### src/rtl/rd_capture_manager.sv
// Multi-lane DDR5 read capture: queues read commands, detects the DQS preamble on lane 0,
// captures one word per DQS-high beat across all lanes, strips the CRC beat and drains to DFI.
module rd_capture_manager #(
    parameter int DQ_W       = 8,
    parameter int LANES      = 2,
    parameter int FIFO_DEPTH = 16,
    parameter int CMD_DEPTH  = 4,
    parameter int GAP_W      = 5
) (
    input  logic                  clk_i,
    input  logic                  reset_n_i,
    input  logic                  en_i,
    input  logic [2:0]            pre_amble_sett_i,
    input  logic [1:0]            bl_i,
    input  logic                  post_amble_sett_i,
    input  logic                  read_crc_enable_i,
    input  logic                  dfi_rddata_en,
    input  logic [LANES-1:0]      dqs_i,
    input  logic [LANES*DQ_W-1:0] dq_i,
    output logic [LANES*DQ_W-1:0] dfi_rddata,
    output logic                  dfi_rddata_valid,
    output logic                  ovf_o,
    output logic                  pre_err_o,
    output logic                  gap_err_o,
    output logic                  lane_err_o,
    output logic                  busy_o,
    output logic [2:0]            saved_pre_amble_o,
    output logic [1:0]            saved_bl_o,
    output logic                  saved_post_amble_o,
    output logic                  saved_read_crc_enable_o
);
    localparam int DW   = LANES * DQ_W;
    localparam int FA_W = $clog2(FIFO_DEPTH);
    localparam int CA_W = $clog2(CMD_DEPTH);
    localparam int FP_W = FA_W + 1;
    localparam int CP_W = CA_W + 1;
    localparam logic [GAP_W-1:0] GAP_MAX = '1;

    typedef enum logic [1:0] {S_IDLE, S_WAIT_PRE, S_CAPTURE, S_POST} state_t;

    state_t            state_q, state_d;
    logic [6:0]        cmd_mem [CMD_DEPTH];
    logic [CA_W:0]     cmd_wr_q, cmd_wr_d, cmd_rd_q, cmd_rd_d;
    logic              cmd_empty, cmd_full, cmd_push_req, cmd_push, cmd_pop, cmd_ovf;
    logic [6:0]        cmd_head;
    logic [DW-1:0]     fifo_mem [FIFO_DEPTH];
    logic [FA_W:0]     fifo_wr_q, fifo_wr_d, fifo_rd_q, fifo_rd_d;
    logic              fifo_empty, fifo_full, fifo_push_req, fifo_push, fifo_pop, fifo_ovf;
    logic [6:0]        shift_q, shift_d;
    logic [7:0]        shift_sample, pat_val, pat_mask;
    logic [GAP_W-1:0]  tcnt_q, tcnt_d, tcnt_inc;
    logic [4:0]        beat_q, beat_d, beat_inc, n_data, n_total;
    logic              post_cnt_q, post_cnt_d;
    logic [2:0]        saved_pre_q, saved_pre_d;
    logic [1:0]        saved_bl_q, saved_bl_d;
    logic              saved_post_q, saved_post_d, saved_crc_q, saved_crc_d;
    logic [DW-1:0]     rddata_q, rddata_d;
    logic              valid_q, valid_d, ovf_q, ovf_d;
    logic              pre_err_q, pre_err_d, gap_err_q, gap_err_d, lane_err_q, lane_err_d;

    // Queue bookkeeping: pointers carry one wrap bit to tell full from empty.
    assign cmd_empty    = (cmd_wr_q == cmd_rd_q);
    assign cmd_full     = (cmd_wr_q[CA_W] != cmd_rd_q[CA_W]) &&
                          (cmd_wr_q[CA_W-1:0] == cmd_rd_q[CA_W-1:0]);
    assign cmd_head     = cmd_mem[cmd_rd_q[CA_W-1:0]];
    assign cmd_push_req = en_i && dfi_rddata_en;
    assign cmd_push     = cmd_push_req && (!cmd_full || cmd_pop);
    assign cmd_ovf      = cmd_push_req && cmd_full && !cmd_pop;
    assign cmd_wr_d     = en_i ? cmd_wr_q + CP_W'(cmd_push) : '0;
    assign cmd_rd_d     = en_i ? cmd_rd_q + CP_W'(cmd_pop) : '0;

    assign fifo_empty   = (fifo_wr_q == fifo_rd_q);
    assign fifo_full    = (fifo_wr_q[FA_W] != fifo_rd_q[FA_W]) &&
                          (fifo_wr_q[FA_W-1:0] == fifo_rd_q[FA_W-1:0]);
    assign fifo_pop     = en_i && !fifo_empty;
    assign fifo_push    = fifo_push_req && (!fifo_full || fifo_pop);
    assign fifo_ovf     = fifo_push_req && fifo_full && !fifo_pop;
    assign fifo_wr_d    = en_i ? fifo_wr_q + FP_W'(fifo_push) : '0;
    assign fifo_rd_d    = en_i ? fifo_rd_q + FP_W'(fifo_pop) : '0;

    assign rddata_d     = !en_i ? '0 : (fifo_pop ? fifo_mem[fifo_rd_q[FA_W-1:0]] : rddata_q);
    assign valid_d      = fifo_pop;
    assign ovf_d        = en_i && (ovf_q || cmd_ovf || fifo_ovf);

    assign shift_sample = {shift_q, dqs_i[0]};
    assign tcnt_inc     = tcnt_q + GAP_W'(1);
    assign beat_inc     = beat_q + 5'd1;

    always_ff @(posedge clk_i) begin
        if (cmd_push)
            cmd_mem[cmd_wr_q[CA_W-1:0]] <= {pre_amble_sett_i, bl_i, post_amble_sett_i, read_crc_enable_i};
        if (fifo_push)
            fifo_mem[fifo_wr_q[FA_W-1:0]] <= dq_i;
    end

    // Preamble pattern is right-aligned: the newest DQS sample is bit 0.
    always_comb begin
        pat_val  = 8'b0000_0010;
        pat_mask = 8'b0000_0011;
        case (saved_pre_q)
            3'b001:  begin pat_val = 8'b0000_0010; pat_mask = 8'b0000_1111; end
            3'b010:  begin pat_val = 8'b0000_1110; pat_mask = 8'b0000_1111; end
            3'b011:  begin pat_val = 8'b0000_0010; pat_mask = 8'b0011_1111; end
            3'b100:  begin pat_val = 8'b0000_1010; pat_mask = 8'b1111_1111; end
            default: ;
        endcase
        case (saved_bl_q)
            2'b01:   n_data = 5'd16;
            2'b10:   n_data = 5'd4;
            default: n_data = 5'd8;
        endcase
        n_total = n_data + 5'(saved_crc_q);
    end

    always_comb begin
        state_d       = state_q;
        shift_d       = shift_q;
        tcnt_d        = tcnt_q;
        beat_d        = beat_q;
        post_cnt_d    = post_cnt_q;
        saved_pre_d   = saved_pre_q;
        saved_bl_d    = saved_bl_q;
        saved_post_d  = saved_post_q;
        saved_crc_d   = saved_crc_q;
        pre_err_d     = 1'b0;
        gap_err_d     = 1'b0;
        lane_err_d    = lane_err_q;
        cmd_pop       = 1'b0;
        fifo_push_req = 1'b0;
        case (state_q)
            S_IDLE: begin
                if (!cmd_empty) begin
                    {saved_pre_d, saved_bl_d, saved_post_d, saved_crc_d} = cmd_head;
                    shift_d = '0;
                    tcnt_d  = '0;
                    state_d = S_WAIT_PRE;
                end
            end
            S_WAIT_PRE: begin
                shift_d = shift_sample[6:0];
                if ((shift_sample & pat_mask) == pat_val) begin
                    beat_d  = '0;
                    tcnt_d  = '0;
                    state_d = S_CAPTURE;
                end else if (tcnt_inc == GAP_MAX) begin
                    pre_err_d = 1'b1;
                    cmd_pop   = 1'b1;
                    state_d   = S_IDLE;
                end else begin
                    tcnt_d = tcnt_inc;
                end
            end
            S_CAPTURE: begin
                if (dqs_i[0]) begin
                    beat_d        = beat_inc;
                    tcnt_d        = '0;
                    fifo_push_req = (beat_q < n_data);
                    if (dqs_i != '1)
                        lane_err_d = 1'b1;
                    if (beat_inc == n_total) begin
                        post_cnt_d = 1'b0;
                        state_d    = S_POST;
                    end
                end else if (tcnt_inc == GAP_MAX) begin
                    gap_err_d = 1'b1;
                    cmd_pop   = 1'b1;
                    state_d   = S_IDLE;
                end else begin
                    tcnt_d = tcnt_inc;
                end
            end
            S_POST: begin
                if (post_cnt_q == saved_post_q) begin
                    cmd_pop = 1'b1;
                    state_d = S_IDLE;
                end else begin
                    post_cnt_d = 1'b1;
                end
            end
            default: state_d = S_IDLE;
        endcase
        // Disable acts as a synchronous flush that overrides everything above.
        if (!en_i) begin
            state_d       = S_IDLE;
            shift_d       = '0;
            tcnt_d        = '0;
            beat_d        = '0;
            post_cnt_d    = 1'b0;
            saved_pre_d   = '0;
            saved_bl_d    = '0;
            saved_post_d  = 1'b0;
            saved_crc_d   = 1'b0;
            pre_err_d     = 1'b0;
            gap_err_d     = 1'b0;
            lane_err_d    = 1'b0;
            cmd_pop       = 1'b0;
            fifo_push_req = 1'b0;
        end
    end

    always_ff @(posedge clk_i or negedge reset_n_i) begin
        if (!reset_n_i) begin
            state_q      <= S_IDLE;
            cmd_wr_q     <= '0;
            cmd_rd_q     <= '0;
            fifo_wr_q    <= '0;
            fifo_rd_q    <= '0;
            shift_q      <= '0;
            tcnt_q       <= '0;
            beat_q       <= '0;
            post_cnt_q   <= 1'b0;
            saved_pre_q  <= '0;
            saved_bl_q   <= '0;
            saved_post_q <= 1'b0;
            saved_crc_q  <= 1'b0;
            rddata_q     <= '0;
            valid_q      <= 1'b0;
            ovf_q        <= 1'b0;
            pre_err_q    <= 1'b0;
            gap_err_q    <= 1'b0;
            lane_err_q   <= 1'b0;
        end else begin
            state_q      <= state_d;
            cmd_wr_q     <= cmd_wr_d;
            cmd_rd_q     <= cmd_rd_d;
            fifo_wr_q    <= fifo_wr_d;
            fifo_rd_q    <= fifo_rd_d;
            shift_q      <= shift_d;
            tcnt_q       <= tcnt_d;
            beat_q       <= beat_d;
            post_cnt_q   <= post_cnt_d;
            saved_pre_q  <= saved_pre_d;
            saved_bl_q   <= saved_bl_d;
            saved_post_q <= saved_post_d;
            saved_crc_q  <= saved_crc_d;
            rddata_q     <= rddata_d;
            valid_q      <= valid_d;
            ovf_q        <= ovf_d;
            pre_err_q    <= pre_err_d;
            gap_err_q    <= gap_err_d;
            lane_err_q   <= lane_err_d;
        end
    end

    assign dfi_rddata              = rddata_q;
    assign dfi_rddata_valid        = valid_q;
    assign ovf_o                   = ovf_q;
    assign pre_err_o               = pre_err_q;
    assign gap_err_o               = gap_err_q;
    assign lane_err_o              = lane_err_q;
    assign busy_o                  = (state_q != S_IDLE) || !cmd_empty || !fifo_empty;
    assign saved_pre_amble_o       = saved_pre_q;
    assign saved_bl_o              = saved_bl_q;
    assign saved_post_amble_o      = saved_post_q;
    assign saved_read_crc_enable_o = saved_crc_q;
endmodule

### config.mk
export PLATFORM = asap7
export DESIGN_NAME = rd_capture_manager
export DESIGN_NICKNAME = d
export VERILOG_FILES = /design/src/rtl/rd_capture_manager.sv
export SDC_FILE = /design/constraint.sdc
export NUM_CORES = 1
export LEC_CHECK = 0
export ABC_AREA = 1
export CAP_MARGIN = 20
export CORE_AREA = 1 1 22.4 22.6
export CORNER = BC
export CTS_BUF_LIST = BUFx4_ASAP7_75t_R
export CTS_CLUSTER_DIAMETER = 30
export DETAILED_ROUTE_END_ITERATION = 16
export DIE_AREA = 0 0 23.4 23.6
export DONT_BUFFER_PORTS = 1
export PLACE_DENSITY = 0.74
export SYNTH_ARGS = -nofsm -noshare
export SYNTH_HDL_FRONTEND = slang
export SYNTH_SLANG_ARGS = --single-unit
### constraint.sdc
# times in ps, capacitances in fF
create_clock -name clk_i -period 260 [get_ports clk_i]
set_input_delay 65 -clock clk_i [delete_from_list [all_inputs] [get_ports clk_i]]
set_output_delay 65 -clock clk_i [all_outputs]
set_load 1 [all_outputs]
==> results of run 1 <==
-- worst paths after layout --
kind	slack, ps	startpoint	to	depth (start not counted)
worst min-delay path	6	dqs_i[0]	state_q[0]	4
max in group asynchronous	179	reset_n_i	saved_pre_amble_o[2]	1
worst max-delay path	-0.6	state_q[0]	fifo_mem[8][13]	12
worst max register to register	-0.6	state_q[0]	fifo_mem[8][13]	12
min in group asynchronous	15	reset_n_i	gap_err_o	1
worst min register to register	39	dfi_rddata[3]	dfi_rddata[3]	1
-- power breakdown --
part	internal, mW	switching, mW
Sequential	2.01	0.0671
Clock	0.724	0.756
Combinational	0.263	0.396
-- worst min-delay path: stages --
cell and delay [ps]:
NOR2x1 8, OAI22x1 7, NAND2x1 8, OAI21x1 6
-- stage by stage --
| stage | worst slack (ps) | hold slack [ps] | util (%) | cell area (µm²) |
|---|---|---|---|---|
| 2_1_floorplan | 6.86 | 36.9 | - | 246 |
| 3_3_place_gp | 7.06 | 38.5 | 54.5 | 248 |
| 3_5_place_dp | 4.71 | 39.0 | 54.5 | 248 |
| 4_1_cts | -5.20 | 0.327 | 57.4 | 261 |
| 5_1_grt | -7.90 | 1.42 | 57.8 | 263 |
| 6_report | -0.618 | 5.75 | 57.8 | 263 |
-- kinds of logic (layout without fill, tap and decap cells) --
group	Yosys count	in the layout
xor+xnor	21	21
other cells	1	64
buf+inv	304	400
flops	348	348
simple gates	472	472
compound gates	752	752
-- state kept, by name, indices dropped and copies added, names as in the netlist, 2 cells and up --
signal	cells
cmd_mem	28
saved_bl_o	2
saved_pre_amble_o	3
cmd_rd_q	3
dfi_rddata	16
beat_q	5
cmd_wr_q	3
tcnt_q	5
fifo_mem	256
shift_q	7
fifo_wr_q	5
state_q	2
fifo_rd_q	5
-- what timing repair did --
item / in CTS / in global routing
hold buffers: 47 / 2
cloned: 0 / 2
resized for setup: 3 / 21
pin swaps: 2 / 5
setup buffers: 3 / 10
endpoints found under the hold margin: 308 / 2
endpoints found under the setup margin: 1 / 84
-- metal layers --
layer,routed length (µm),track usage [%],vias up
M5,114,2.28,0
M2,1960,27.2,9421
M6,0,0,0
M7,0,0,-
M4,678,3.18,113
M1,-,-,6569
M3,2540,22.4,1137
-- Yosys cell counts, drive strengths merged --
cell type | number | area, µm²
TIEHI | 1 | 0.0437
OAI22 | 9 | 1.31
XNOR2 | 7 | 1.12
AND2 | 23 | 2.07
OR4 | 9 | 0.919
OR5 | 5 | 0.583
NAND3 | 4 | 0.904
INV | 158 | 7.07
OA21 | 211 | 21.5
OA22 | 3 | 0.437
AND3 | 58 | 5.19
AO32 | 8 | 0.933
OAI21 | 34 | 3.97
DFFHQN | 284 | 82.8
AND4 | 48 | 4.90
AO21 | 465 | 40.9
NOR2 | 111 | 9.83
XOR2 | 14 | 2.25
NAND2 | 214 | 18.8
AOI21 | 22 | 2.57
BUF | 146 | 11.1
DFFASRHQN | 64 | 24.3
-- final cells by class --
cell class              count  area (µm²)
flip-flops and latches    348         107
well taps                 158        4.61
clock inverters            24        1.36
fillers                  2243         192
clock buffers              77        7.86
multi-input cells        1245         119
repair buffers            141        13.4
tie cells                  64        2.80
inverters                 158        7.12
-- cell usage in the layout (no fill, tap or decap), types with 21 or more instances in the layout --
| cell | instances |
|---|---|
| AO21x1 | 450 |
| DFFHQNx1 | 284 |
| OA21x2 | 211 |
| NAND2x1 | 208 |
| INVx1 | 152 |
| NOR2x1 | 108 |
| BUFx4 | 77 |
| DFFASRHQNx1 | 64 |
| TIEHIx1 | 64 |
| BUFx3 | 61 |
| AND3x1 | 55 |
| BUFx2 | 49 |
| AND4x1 | 48 |
| OAI21x1 | 34 |
| INVx2 | 25 |
| BUFx6f | 23 |
| AOI21x1 | 22 |
| AND2x2 | 21 |
==> qor.yml, run 1 <==
clock_skew_ps: 5.32
ios: 58
die_w_um: 23.4
clk_latency_ps: 77
rsz0062_at_grt: "yes"
worstSetupEndpointType: "flop"
max_freq_ghz: 3.84
postSynthCellCount: 1898
critPathMaxFanout: 32
violations: "negative setup slack"
grt_use_total_pct: 11.3
clockBufferDepth: 3
antennaDiodeCount: 0
fin_ws_ps: -0.618
cts.sinks: 348
die_h_um: 23.6
final_layout_size_suffix_gt1_share_pct: 26.0
route.vias.total: 17200
rows: 79
start_util_pct: 53.5
maxCapViolations: 0
numPlacedInstances: 2050
power_mw: 4.21
p_leak_nw: 179
first_iter_violations: 402
crit_chain: "BUFx3, INVx3, NOR2x1, AND3x4, NAND3x2, INVx3, BUFx3, AND2x2, NAND2x1, BUFx6f, NAND2x1, OA21x2"
final_cells: 2215
status: "finished, violations left"
path_class: "flop to flop"
dr.pass1.iters: 4
synth_warnings: 1
synth_xor_area_share_pct: 1.38
critical_path.top_delay_family: "simple AND/OR/NAND/NOR gates"
setup_tns_ps: -0.632
path_buf_inv: 5
finalMaxSlewViolations: 0
cts_tree: "done"
hp-class: "primary input to flop"
ant_nets: 0
synthesis.area_um2: 244
syn2layout_area_growth_pct: 7.94
finalCriticalPeriod_ps: 261
gp_congestion: 0.582
slowest_stage: "DFFASRHQNx1"
hold_violations: 0
die-area_um2: 552
routedWlPerCell_um: 2.39
vias_per_cell: 7.78
root_buffer: "BUFx4"
timing.critical_path.required_ps: 328
yosysSeqAreaShare_pct: 44.0
slew_headroom_pct: 22.0
synthAdderAreaFrac_pct: 0
critPathMaxStageDelay_ps: 44
final-setup-viol-count: 2
synth_compound_area_share_pct: 29.4
ys_ff_latch: 348
cts_max_level: 2
start_kind: "flop"
yosys.area_share.simple_pct: 17.7
clk_pin_slew_ps: 15
synth_comb_area_leader: "compound AO/OA/AOI/OAI gates"
syn_area_per_cell_um2: 0.128
drc: 0
cts_buffers: 58
power_density_mw_per_mm2: 16000
worst_pin_slew_ps: 250
port_buffers: 0
cp.arrival_ps: 329
synth.distinct_cells: 34
ir_drop_mv: 6.53
grt_first_pass_wirelength_um: 8110
min_period_over_period_pct: 100
grt_pass1_vias: 15400
dp_hpwl_um: 3320
grt_max_degree: 65
gr-total-overflow: 0
nNetsFinal: 2045
routed_wl_um: 5290
core_um2: 455
Note: power is estimated with default switching activity, not from simulation.
==> run 2: changes to the inputs <==
ABC_AREA = default   (was 1)
CORE_AREA = 0.5 0.5 22 22.2   (was 1 1 22.4 22.6)
DIE_AREA = 0 0 22.5 22.7   (was 0 0 23.4 23.6)
==> run 2 against run 1 <==
Compared with the run above:
- the run still ends with negative setup slack unresolved
- synthesized cell count shrank 0.11%
- non-clock buffer count grew 41
- global-route usage grew 1.2 points
- sequential power grew 13%
- via count shrank 0.99%
- wire length grew 1.5%
==> qor.yml, run 2 <==
nFillCells: 2287
ir_drop_mv: 8.84
regArea_um2: 107
start_util_pct: 53.0
ys_async_sr_fraction_pct: 18.4
postSynthCellCount: 1896
finalCriticalPeriod_ps: 276
final-setup-viol-count: 1
core_um2: 463
nNetsFinal: 2081
worstSetupEndpointType: "output pin"
clock_skew_ps: 5.54
port_buffers: 0
cts_max_level: 2
p_leak_nw: 184
largest_reg_flops: 256
first_iter_violations: 475
finalMaxSlewViolations: 0
max_freq_ghz: 3.63
path_class: "flop to output pin"
synth_warnings: 1
ant_nets: 0
power_frac_seq_pct: 41.9
hold_ws_ps: 6.23
dp_hpwl_um: 3430
yosys.area.top_type: "DFFHQNx1"
die-area_um2: 511
cts_buffers: 58
violations: "negative setup slack"
synthTopCellsByCount: "DFFHQNx1, NAND2x1, INVx1"
drc: 0
clockBufferDepth: 3
synthesis.area_um2: 246
cts_tree: "done"
critPathMaxFanout: 4
status: "finished, violations left"
grt_pass1_vias: 15000
rsz0062_at_grt: "yes"
cts.sinks: 348
combPwrFrac_pct: 31.9
ys_ff_latch: 348
dr.pass1.iters: 4
p_sw_share_pct: 31.3
power_density_mw_per_mm2: 20800
rows: 80
hp-class: "primary input to flop"
slew_headroom_pct: 30.7
gp_congestion: 0.567
clk_latency_ps: 77
vias_per_cell: 7.61
yosysSeqAreaShare_pct: 43.6
start_kind: "flop"
hold_violations: 0
fin_ws_ps: -15.5
root_buffer: "BUFx4"
gr-total-overflow: 0
fin_util_pct: 58.2
clk_pin_slew_ps: 15
synthTopCellsByArea: "DFFHQNx1, DFFASRHQNx1, NAND2x1, OA211x2, AO21x1"
setup_tns_ps: -15.5
multi_input_area_um2: 118
maxCapViolations: 0
final_layout_size_suffix_gt1_share_pct: 33.1
ys.flop_type: "DFFHQNx1"
cp.arrival_ps: 211
p_sw_mw: 1.75
timing.critical_path.required_ps: 195
final_common_cell: "DFFHQNx1"
mostFrequentLayoutCells: "DFFHQNx1, NAND2x1, INVx1, AO21x1, OA211x2"
synth.distinct_cells: 37
route.vias.total: 17100
p_int_mw: 3.84
routedWlPerCell_um: 2.39
worst_pin_slew_ps: 222
min_period_over_period_pct: 106
grt_first_pass_wirelength_um: 8090
die_w_um: 22.5
syn2layout_area_growth_pct: 9.65
syn_area_per_cell_um2: 0.130
routed_wl_um: 5370
grt_max_degree: 65
clkPwrFrac_pct: 26.1
grt_use_total_pct: 12.5
antennaDiodeCount: 0
ios: 58
synth.most_common_cell: "DFFHQNx1"
die_h_um: 22.7
synth_top_area_share_pct: 33.7
==> run 2: critical path: stages (launching register included) <==
cell and delay (ps):
DFFASRHQNx1 52, XNOR2x2 31, AND3x4 19, AND3x4 22
NAND2x2 8
==> run 2: layer usage <==
metal	track usage, %	routed length, µm	share of wire [%]	vias up
M1	-	-	-	6536
M2	30.4	1970	37	9351
M3	25.6	2640	49	1071
M4	3.00	659	12	110
M5	1.97	101	1.9	2
M6	0	3	0.056	0
M7	0	0	0	-
==> run 2: cells by family after synthesis <==
kind of cell,synth area share (%)
AND/OR/NAND/NOR,22.0
other,0.0178
AO/OA/AOI/OAI,24.1
flip-flops,43.6
XOR/XNOR,1.57
buffers and inverters,8.72
==> run 2: timing repair <==
| action | CTS | global route |
|---|---|---|
| pin swaps | 3 | 6 |
| setup endpoints to repair | 1 | 17 |
| hold buffers | 40 | 5 |
| setup buffers | 8 | 15 |
| endpoints found under the hold margin | 358 | 5 |
| cloned | 1 | 5 |
| gates resized for setup | 18 | 11 |
==> run 2: stage by stage <==
step / setup slack, ps / cells / area [µm²] / total power [mW]
floorplan: -9.99 / 1959 / 251 / 3.75
global placement: -0.240 / 2081 / 253 / 3.95
detailed placement: -2.09 / 2081 / 253 / 3.96
CTS: -35.6 / 2222 / 267 / 5.51
global route: -24.5 / 2244 / 269 / 5.74
finish: -15.5 / 2244 / 269 / 5.59
==> run 2: power by group through the flow <==
stage          registers, mW  clock network, mW  logic, mW
2_1_floorplan           2.40                  0       1.35
3_3_place_gp            2.41                  0       1.54
3_5_place_dp            2.41                  0       1.55
4_1_cts                 2.34               1.46       1.70
5_1_grt                 2.35               1.53       1.85
6_report                2.34               1.46       1.79
==> run 2: path summary, 6_finish.rpt <==
check / from / end / slack, ps / depth (start not counted)
min in group asynchronous: reset_n_i / cmd_wr_q[0] / 30 / 1
hold / removal: pre_amble_sett_i[2] / cmd_mem[0][6] / 6 / 2
max in group asynchronous: reset_n_i / dfi_rddata[14] / 185 / 1
setup / recovery: cmd_wr_q[0] / busy_o / -16 / 4
setup reg to reg: fifo_rd_q[0] / dfi_rddata[14] / 0.3 / 9
hold reg to reg: shift_q[6] / shift_q[6] / 39 / 1
==> run 2: cell type report <==
cell class              instances  area share (%)
clock inverters                12           0.233
multi-input cells            1197            43.8
well taps                     160            1.73
inverters                     201            3.30
clock buffers                  80            3.03
flip-flops and latches        348            39.8
repair buffers                182            7.09
tie cells                      64            1.04
==> run 3: changes to the inputs <==
PLACE_DENSITY = 0.71   (was 0.74)
clock period = 280 ps   (was 260 ps; I/O delays follow)
==> run 3 against run 2 <==
Compared with the run above:
- the run now ends clean
- non-clock buffer count shrank 61
- critical path depth is the same
- largest cell class unchanged
- wire length shrank 2.6%
- global-route usage shrank 0.16 points
==> qor.yml, run 3 (synthesis results as in run 2) <==
hold_violations: 0
worst_path_most_repeated_cell: "AND3x4"
setup_tns_ps: 0
cp.arrival_ps: 209
critPathMaxFanout: 3
start_kind: "flop"
worstSetupEndpointType: "output pin"
drc: 0
worst_pin_slew_ps: 218
dp_hpwl_um: 3210
rrSetupSlack_ps: 7
rr_startpoint: "fifo_rd_q[2]"
path_buf_inv: 0
route.vias.total: 16600
max_freq_ghz: 3.58
cts_max_level: 2
numPlacedInstances: 2029
mostFrequentLayoutCells: "DFFHQNx1, NAND2x1, INVx1, AO21x1, NOR2x1"
core_um2: 463
grt_max_degree: 65
cts.sinks: 348
ios: 58
routed_wl_um: 5230
maxCapViolations: 0
hold_ws_ps: 5.74
min_period_over_period_pct: 99.6
p_leak_nw: 171
clock_skew_ps: 6.35
hp-start: "en_i"
timing.critical_path.required_ps: 210
syn2layout_area_growth_pct: 6.42
die_w_um: 22.5
final_common_cell: "DFFHQNx1"
largest_reg_flops: 256
rows: 80
hp-class: "primary input to flop"
wl_m4_um: 552
final_cells: 2185
root_buffer: "BUFx4"
fin_util_pct: 56.4
power_density_mw_per_mm2: 19500
clockBufferDepth: 3
clk_latency_ps: 78
drt-m2-wl_um: 2020
status: "completed"
nNetsFinal: 2021
ant_nets: 0
cts_tree: "done"
first_iter_violations: 382
slowest_stage: "DFFASRHQNx1"
grt_pass1_vias: 14600
rsz0062_at_grt: "yes"
cts_buffers: 59
slew_headroom_pct: 31.8
route.m3.wl_um: 2550
antennaDiodeCount: 0
die-area_um2: 511
clk_pin_slew_ps: 13
gr-total-overflow: 0
grt_first_pass_wirelength_um: 7970
critical_path.top_delay_family: "simple AND/OR/NAND/NOR gates"
final_layout_size_suffix_gt1_share_pct: 30.8
routedWlPerCell_um: 2.39
path_class: "flop to output pin"
ir_drop_mv: 7.96
gp_congestion: 0.567
die_h_um: 22.7
crit_chain: "XNOR2x2, AND3x4, AND3x4, NAND2x2"
cp-startpoint: "cmd_wr_q[0]"
start_util_pct: 53.0
dr.pass1.iters: 4
port_buffers: 0
finalCriticalPeriod_ps: 279
vias_per_cell: 7.61
grt_use_total_pct: 12.3
final-setup-viol-count: 0
finalMaxSlewViolations: 0
critPathMaxStageDelay_ps: 47
run 3: cell count changes in the layout (fill, tap and decap cells not counted):
cell | previous run | this run
INVx5 | 0 | 1
INVx1 | 204 | 202
BUFx2 | 45 | 48
INVx2 | 8 | 2
BUFx6f | 42 | 18
BUFx10 | 3 | 1
BUFx3 | 81 | 53
NOR2x1 | 161 | 169
INVx6 | 1 | 0
BUFx4f | 4 | 0
BUFx4 | 82 | 91
BUFx12f | 5 | 0
NOR2x2 | 8 | 0
run 3: final timing paths:
check | cells past startpoint | end
worst max-delay path | 4 | busy_o
worst min-delay path | 2 | cmd_wr_q[0]
worst max register to register | 9 | dfi_rddata[11]
worst min register to register | 1 | shift_q[6]
max in group asynchronous | 1 | saved_pre_amble_o[2]
min in group asynchronous | 1 | cmd_wr_q[0]
run 3: through the flow:
stage / cell area (µm²) / setup slack (ps) / total power, mW
global placement: 247 / 10.2 / 3.64
global route: 261 / -7.55 / 5.24
floorplan: 249 / 2.21 / 3.48
detailed placement: 247 / 5.34 / 3.65
CTS: 261 / -9.07 / 5.12
finish: 261 / 1.04 / 5.10
run 3: timing repair:
item,4_1_cts,5_1_grt
setup buffers,15,1
endpoints found under the setup margin,1,1
resized for setup,12,0
pin swaps,5,4
gates cloned,1,0
endpoints found under the hold margin,335,8
hold buffers,41,7
run 3: layout make-up:
class                           instances  area [µm²]
Clock inverter                          4       0.204
Tap cell                              160        4.67
Tie cell                               64        2.80
Timing Repair Buffer                  121        11.1
Sequential cell                       348         107
Fill cell                            2396         202
Multi-Input combinational cell       1197         118
Clock buffer                           90        9.19
Inverter                              201        8.85
run 3: routing by layer:
| metal | share of wire, % | global-route usage, % | vias up |
|---|---|---|---|
| M7 | 0 | 0 | - |
| M6 | 0.076 | 0 | 0 |
| M5 | 1.9 | 2.03 | 2 |
| M4 | 11 | 2.77 | 99 |
| M3 | 49 | 24.9 | 929 |
| M2 | 39 | 30.5 | 9171 |
| M1 | - | - | 6417 |
run 3: power breakdown:
group / total (mW) / internal (mW) / leakage, nW / switching (mW)
Clock: 1.42 / 0.759 / 6.95 / 0.666
Combinational: 1.50 / 0.695 / 121 / 0.802
Sequential: 2.18 / 2.07 / 43.4 / 0.109
